<file path="src/rtl/aes_gcm_pkg.sv">
// Shared types and GF(2^128) helpers for the AES-GCM GHASH stage.
// Vectors are [0:127]: index 0 holds the x^0 coefficient, as in GCM.
package aes_gcm_pkg;

   typedef enum logic [2:0] {
      ST_IDLE,
      ST_MUL_A,
      ST_MUL_C,
      ST_WAIT_CT,
      ST_MUL_L,
      ST_DONE
   } ghash_state_t;

   localparam logic [0:127] GCM_R = 128'hE1 << 120;

   typedef struct packed {
      logic [0:127] z;
      logic [0:127] v;
   } gf_zv_t;

   // Applies the first n bits of h_digit (index 0 first) to the running Z/V pair.
   function automatic gf_zv_t fn_gf128_mul_digit(input logic [0:127] z, input logic [0:127] v,
                                                 input logic [0:31] h_digit, input int n);
      gf_zv_t acc;
      acc.z = z;
      acc.v = v;
      for (int i = 0; i < 32; i++) begin
         if (i < n) begin
            if (h_digit[i]) acc.z = acc.z ^ acc.v;
            acc.v = acc.v[127] ? ((acc.v >> 1) ^ GCM_R) : (acc.v >> 1);
         end
      end
      return acc;
   endfunction

   // Zeroes bits [r:127] of the final ciphertext block when it is partial.
   function automatic logic [0:127] fn_ct_mask(input logic [0:127] ct, input logic [6:0] r,
                                               input logic last);
      logic [0:127] keep;
      keep = ~({128{1'b1}} >> r);
      if (!last || r == 7'd0) keep = '1;
      return ct & keep;
   endfunction

endpackage

</file>
<file path="src/rtl/aes_gf128_mul_serial.sv">
// Digit-serial GF(2^128) multiplier: Z = X * H in 128/MUL_DIGIT cycles.
// o_z is the combinational result during the o_done cycle so a new start can chain on it.
module aes_gf128_mul_serial
   import aes_gcm_pkg::*;
#(
   parameter int MUL_DIGIT = 8
) (
   input  logic         clk,
   input  logic         rst,
   input  logic         i_start,
   input  logic [0:127] i_x,
   input  logic [0:127] i_h,
   output logic         o_done,
   output logic [0:127] o_z
);
   localparam int M  = 128 / MUL_DIGIT;
   localparam int CW = (M > 1) ? $clog2(M) : 1;
   localparam logic [CW-1:0] LAST = CW'(M - 1);

   logic [0:127]  r_z;
   logic [0:127]  r_v;
   logic [0:127]  r_h;
   logic [CW-1:0] r_cnt;
   logic          r_busy;
   gf_zv_t        w_step;

   assign w_step = fn_gf128_mul_digit(r_z, r_v, r_h[0:31], MUL_DIGIT);
   assign o_done = r_busy && (r_cnt == LAST);
   assign o_z    = w_step.z;

   always_ff @(posedge clk) begin
      if (rst) begin
         r_z    <= '0;
         r_v    <= '0;
         r_h    <= '0;
         r_cnt  <= '0;
         r_busy <= 1'b0;
      end else if (i_start) begin
         r_z    <= '0;
         r_v    <= i_x;
         r_h    <= i_h;
         r_cnt  <= '0;
         r_busy <= 1'b1;
      end else if (r_busy) begin
         r_z   <= w_step.z;
         r_v   <= w_step.v;
         r_h   <= r_h << MUL_DIGIT;
         r_cnt <= r_cnt + 1'b1;
         if (r_cnt == LAST) r_busy <= 1'b0;
      end
   end

endmodule

</file>
<file path="src/rtl/aes_gcm_ghash_stage.sv">
// GHASH accumulation and tag generation for AES-GCM with a valid/ready input.
// Optional macro AES_GHASH_CT_PASSTHRU_EN adds a registered masked-ciphertext output.
module aes_gcm_ghash_stage
   import aes_gcm_pkg::*;
#(
   parameter int MUL_DIGIT = 8
) (
   input  logic         clk,
   input  logic         rst,
   input  logic         i_valid,
   output logic         o_ready,
   input  logic         i_new_instance,
   input  logic [0:127] i_cipher_text,
   input  logic [0:127] i_aad,
   input  logic [0:127] i_h,
   input  logic [0:127] i_encrypted_j0,
   input  logic [0:127] i_instance_size,
   output logic [0:127] o_tag,
   output logic         o_tag_valid,
   output logic         o_error
`ifdef AES_GHASH_CT_PASSTHRU_EN
   ,
   output logic [0:127] o_cipher_text,
   output logic         o_ct_valid
`endif
);
   ghash_state_t r_state;
   logic [0:127] r_x;
   logic [0:127] r_hkey;
   logic [0:127] r_ej0;
   logic [0:127] r_size;
   logic [0:127] r_ct;
   logic [56:0]  r_nblk;
   logic [0:127] r_tag;
   logic         r_tag_valid;
   logic         r_error;

   logic         w_accept;
   logic         w_new_start;
   logic         w_wait_start;
   logic [63:0]  w_new_lena;
   logic [63:0]  w_new_lenc;
   logic [56:0]  w_new_nblk;
   logic         w_new_illegal;
   logic [0:127] w_new_ct;
   logic [0:127] w_wait_ct;
   logic         w_start;
   logic [0:127] w_operand;
   logic [0:127] w_mul_h;
   logic         w_mul_done;
   logic [0:127] w_mul_z;

   assign o_ready      = (r_state == ST_IDLE) | (r_state == ST_WAIT_CT);
   assign w_accept     = i_valid & o_ready;
   assign w_new_lena   = i_instance_size[0:63];
   assign w_new_lenc   = i_instance_size[64:127];
   assign w_new_nblk   = w_new_lenc[63:7] + 57'(|w_new_lenc[6:0]);
   assign w_new_illegal = (w_new_lena > 64'd128);
   assign w_new_start  = w_accept & i_new_instance & ~w_new_illegal;
   assign w_wait_start = w_accept & ~i_new_instance & (r_state == ST_WAIT_CT);
   assign w_new_ct     = fn_ct_mask(i_cipher_text, w_new_lenc[6:0], w_new_nblk == 57'd1);
   assign w_wait_ct    = fn_ct_mask(i_cipher_text, r_size[121:127], r_nblk == 57'd1);

   assign o_tag       = r_tag;
   assign o_tag_valid = r_tag_valid;
   assign o_error     = r_error;

   // Operand selection: the next multiply starts on the same edge the previous one completes.
   always_comb begin
      w_start   = 1'b0;
      w_operand = '0;
      w_mul_h   = r_hkey;
      if (w_new_start) begin
         w_start = 1'b1;
         w_mul_h = i_h;
         if (w_new_lena != 64'd0)      w_operand = i_aad;
         else if (w_new_nblk != 57'd0) w_operand = w_new_ct;
         else                          w_operand = i_instance_size;
      end else if (w_wait_start) begin
         w_start   = 1'b1;
         w_operand = r_x ^ w_wait_ct;
      end else if (w_mul_done) begin
         case (r_state)
            ST_MUL_A: begin
               w_start   = 1'b1;
               w_operand = w_mul_z ^ ((r_nblk != 57'd0) ? r_ct : r_size);
            end
            ST_MUL_C: begin
               if (r_nblk == 57'd1) begin
                  w_start   = 1'b1;
                  w_operand = w_mul_z ^ r_size;
               end
            end
            default: ;
         endcase
      end
   end

   aes_gf128_mul_serial #(
      .MUL_DIGIT (MUL_DIGIT)
   ) u_mul (
      .clk     (clk),
      .rst     (rst),
      .i_start (w_start),
      .i_x     (w_operand),
      .i_h     (w_mul_h),
      .o_done  (w_mul_done),
      .o_z     (w_mul_z)
   );

   always_ff @(posedge clk) begin
      if (rst) begin
         r_state     <= ST_IDLE;
         r_x         <= '0;
         r_hkey      <= '0;
         r_ej0       <= '0;
         r_size      <= '0;
         r_ct        <= '0;
         r_nblk      <= '0;
         r_tag       <= '0;
         r_tag_valid <= 1'b0;
         r_error     <= 1'b0;
      end else begin
         r_tag_valid <= 1'b0;
         r_error     <= 1'b0;
         case (r_state)
            ST_IDLE, ST_WAIT_CT: begin
               if (w_accept) begin
                  if (i_new_instance) begin
                     // A new instance arriving in WAIT_CT aborts the open one.
                     r_error <= w_new_illegal | (r_state == ST_WAIT_CT);
                     if (w_new_illegal) begin
                        r_state <= ST_IDLE;
                     end else begin
                        r_x    <= '0;
                        r_hkey <= i_h;
                        r_ej0  <= i_encrypted_j0;
                        r_size <= i_instance_size;
                        r_ct   <= w_new_ct;
                        r_nblk <= w_new_nblk;
                        if (w_new_lena != 64'd0)      r_state <= ST_MUL_A;
                        else if (w_new_nblk != 57'd0) r_state <= ST_MUL_C;
                        else                          r_state <= ST_MUL_L;
                     end
                  end else if (r_state == ST_IDLE) begin
                     r_error <= 1'b1;
                  end else begin
                     r_state <= ST_MUL_C;
                  end
               end
            end
            ST_MUL_A: begin
               if (w_mul_done) begin
                  r_x     <= w_mul_z;
                  r_state <= (r_nblk != 57'd0) ? ST_MUL_C : ST_MUL_L;
               end
            end
            ST_MUL_C: begin
               if (w_mul_done) begin
                  r_x     <= w_mul_z;
                  r_nblk  <= r_nblk - 57'd1;
                  r_state <= (r_nblk == 57'd1) ? ST_MUL_L : ST_WAIT_CT;
               end
            end
            ST_MUL_L: begin
               if (w_mul_done) begin
                  r_tag       <= w_mul_z ^ r_ej0;
                  r_tag_valid <= 1'b1;
                  r_state     <= ST_DONE;
               end
            end
            ST_DONE:  r_state <= ST_IDLE;
            default:  r_state <= ST_IDLE;
         endcase
      end
   end

`ifdef AES_GHASH_CT_PASSTHRU_EN
   logic [0:127] r_ct_out;
   logic         r_ct_valid;

   assign o_cipher_text = r_ct_out;
   assign o_ct_valid    = r_ct_valid;

   always_ff @(posedge clk) begin
      if (rst) begin
         r_ct_out   <= '0;
         r_ct_valid <= 1'b0;
      end else begin
         r_ct_valid <= 1'b0;
         if (w_new_start && (w_new_nblk != 57'd0)) begin
            r_ct_out   <= w_new_ct;
            r_ct_valid <= 1'b1;
         end else if (w_wait_start) begin
            r_ct_out   <= w_wait_ct;
            r_ct_valid <= 1'b1;
         end
      end
   end
`endif

endmodule

</file>
<file path="config.mk">
export PLATFORM = asap7
export DESIGN_NAME = aes_gcm_ghash_stage
export DESIGN_NICKNAME = d
export VERILOG_FILES = /design/src/rtl/aes_gcm_pkg.sv /design/src/rtl/aes_gf128_mul_serial.sv /design/src/rtl/aes_gcm_ghash_stage.sv
export SDC_FILE = /design/constraint.sdc
export NUM_CORES = 2
export LEC_CHECK = 0
export ABC_AREA = 1
export BUFFER_PORTS_ARGS = -buffer_cell BUFx3_ASAP7_75t_R
export CAP_MARGIN = 30
export CORE_MARGIN = 1.5
export CORE_UTILIZATION = 50
export CORNER = BC
export DETAILED_ROUTE_END_ITERATION = 8
export HOLD_SLACK_MARGIN = 6.0
export PLACE_DENSITY = 0.7
export SETUP_SLACK_MARGIN = 50.0
export SLEW_MARGIN = 20
export SYNTH_ARGS = -nofsm -noshare
export SYNTH_HDL_FRONTEND = slang
export SYNTH_SLANG_ARGS = --single-unit
</file>
<file path="constraint.sdc">
# times in ps, capacitances in fF
create_clock -name clk -period 770 [get_ports clk]
set_input_delay 38.5 -clock clk [delete_from_list [all_inputs] [get_ports clk]]
set_output_delay 38.5 -clock clk [all_outputs]
set_load 5 [all_outputs]
</file>
==> metrics.md <==
| Metric | Value |
|---|---|
| Crit path arrival time | 654 ps |
| Crit path capture type | register |
| Antenna Violating Nets Remaining | 0 |
| Worst vdd ir | 4010 uV |
| Sum of negative setup slack | 0 ps |
| Worst-margin pin slew | 306 ps |
| Post-Route Skew | 12.9 ps |
| Overall Global Routing Usage | roughly 18% |
| Post_cts resized | 0 |
| Core area | between 0.002 and 0.003 sq mm |
| Diodes inserted | 0 |
| GRT overflow | 0 |
| Synth Instances | around 11000 |
| Initial Utilization | around half |
| Worst Path Max Fanout | 55 |
| Worst-path clk slew | ~14 ps |
| CTS Buffer Depth | 3 |
| Final setup viols | 0 |
| Critical path required time | approximately 840 ps |
| Async set or reset register ratio after synthesis | 0% |
| Syn Nets | 11486 |
| Leading area contributor after synthesis | DFFHQNx1 |
| Row count | 189 |
| 1st-iter DRT viols | around 2000 |
| Via density | 8.00 |
| Top cells by count, synth | NOR2x1, XOR2x2, DFFHQNx1 |
| Top cells by area, synth | DFFHQNx1, XOR2x2, NOR2x1, AO21x1, NAND2x1 |
| Leakage | 1110 nW |
| Drt wl/cell | roughly 3.3 um |
| RSZ-0062 raised after global routing | no |
| Count of state elements after synthesis | ~1200 |
| CTS buffer count | 71 |
| Final Cycle Share | 76.2% |
| Fin. Hold Viols | 0 |
| CTS sink cnt | 1219 |
| Slew headroom | ~4.2% |
| Vias in the first global route | 99305 |
| Sequential area share after synthesis | between 20% and 30% |
| Placer Congestion | between 0.7 and 0.8 |
| Root Buffer | BUFx16f |
| First-pass GRT wire length | around 63 mm |
| H-tree depth | 3 |
| M2 WL | about 14 mm |
| Area Growth Syn to Fin | 19.0% |
| Worst min path class | in -> reg |
| CP Class | in -> reg |
| Status | finished, final reports clean |
| M3 wire len | just over 20 mm |
| Final net count | 13925 |
| IO buf count | ~770 |
| Netlist Area Pre-Place | approximately 0.0013 sq mm |
| CTS tree | built |
| Die W | 54.4 um |
| Most common cell in the netlist | NOR2x1 |
| Routed wl M4 | about 7.1 mm |
| Largest net degree at the start of global routing | between 100 and 150 |
| HPWL Detailed | between 30 and 40 mm |
| CP Launch Type | input port |
| Pwr dens | 4460 mW/mm^2 |
| Die area | slightly below 0.003 sq mm |
| Post-synth top area share | a little over a quarter |
| Final Slew Violations | 0 |
| Syn_area_per_cell | approximately 0.12 sq um |
| Max-cap viol count | 0 |
| Main synth FF type | DFFHQNx1 |
| Yosys warns | 1 |
| Ratio of cells with drive above 1 in the final layout | between 40 and 50% |
| Chip height | 54.4 um |
| # Post-CTS Setup Buffers | 0 |
| F_max | 1.70 GHz |
| Core Util, Final | ~60% |
| Via count | 111251 |
| DRT Pass-1 Iters | 6 |
| I/O pin count | approximately 780 |
| WL final | 45.3 mm |
| Distinct cells, synth | 42 |
| Final period demand of the worst path | roughly 590 ps |
| Clock latency on the worst-skew pair | 88 ps |
| Drt drc | 0 |
## report_power, final
group | internal (mW) | switching [mW] | total (mW)
clock network | 1.47 | 0.998 | 2.47
registers | 2.49 | 0.112 | 2.61
logic | 0.797 | 1.13 | 1.93
total | 4.76 | 2.24 | 7.00
## what timing repair did
action,CTS,global route
setup endpoints to repair,0,0
hold buffers,2315,11
endpoints found under the hold margin,756,11
## cell families (layout without fill, tap and decap cells)
group / after synthesis / in the layout / share of synthesized area (%)
and+or+nand+nor: 3551 / 3551 / 24.4
xor gates and xnor gates: 1583 / 1583 / 19.2
buffers and inverters: 1711 / 4205 / 7.68
AOI/OAI and AO/OA: 2778 / 2778 / 21.8
DFF: 1219 / 1219 / 26.9
## layout by cell type, fill, tap and decap left out, drive strengths merged
cell type and count:
BUF 3341, NOR2 1655, XOR2 1311, DFFHQN 1219, AO21 1114, INV 856
NAND2 741, AND2 573, OA21 565, AOI21 423, AND3 344, OAI21 314
XNOR2 272, OA211 204, AO22 112, NOR3 65, OR5 55, NAND3 42
AND4 21, AOI221 19, OR4 16, OR3 16, OR2 14, AND5 9
AO32 8, CKINVDC 8, AOI22 5, AOI211 5, AO221 3, OAI22 3
OA22 1, AO211 1, OA31 1
## critical path, cell delays in order
cell and delay, ps:
BUFx2 14, BUFx3 29, INVx2 50, NAND2x2 29, OAI21x1 58, NOR2x2 35, NAND2x2 22, NOR2x2 15
NAND2x1 14, XOR2x2 28, AND2x2 15, NAND2x1 7, NOR2x1 15, NAND3x1 19, NOR3x2 27, AOI21x1 24
INVx4 44, NOR3x1 35, BUFx2 23, OAI21x1 9
## routing by layer
metal | up-vias | GRT usage, % | share of wire, %
M7 | - | 0.111 | 0.088
M6 | 18 | 0 | 0.068
M5 | 45 | 7.65 | 7.1
M4 | 1494 | 7.18 | 16
M3 | 9985 | 34.2 | 46
M2 | 60062 | 37.3 | 32
M1 | 39647 | - | -
## through the flow
step	cells	power (mW)	setup WS, ps	cell area (sq um)	hold WS (ps)
floorplan	10842	4.00	355	1320	37.5
global placement	11430	4.34	168	1350	38.6
detailed placement	11443	4.35	166	1360	38.7
CTS	13886	6.93	229	1570	-4.65
global route	13905	7.10	184	1570	6.65
finish	13905	7.00	183	1570	12.2
## sequential cells by signal, indices dropped and copies added, names as in the netlist, 3 cells and up
register / count
u_mul.r_z: 128
r_state: 3
r_ej0: 128
r_size: 128
r_hkey: 128
u_mul.r_v: 128
u_mul.r_h: 128
r_x: 128
u_mul.r_cnt: 4
o_tag: 128
r_nblk: 57
r_ct: 128
## layout make-up
type | count | area, sq um
Fill cell | 12590 | 1050
Multi-Input combinational cell | 7912 | 864
Sequential cell | 1219 | 356
Timing Repair Buffer | 3238 | 256
Clock buffer | 103 | 37.1
Inverter | 839 | 37.1
Tap cell | 569 | 16.6
Clock inverter | 25 | 4.58
## final timing paths
path                             start             to  depth (start not counted)  slack (ps)
setup reg to reg            r_state[0]  u_mul.r_h[44]                         13         205
setup / recovery  i_instance_size[121]  u_mul.r_v[97]                         20         183
hold reg to reg            r_size[105]    r_size[105]                          1          39
hold / removal     i_instance_size[61]     r_size[61]                          5          12
Note: power is estimated with default switching activity, not from simulation.
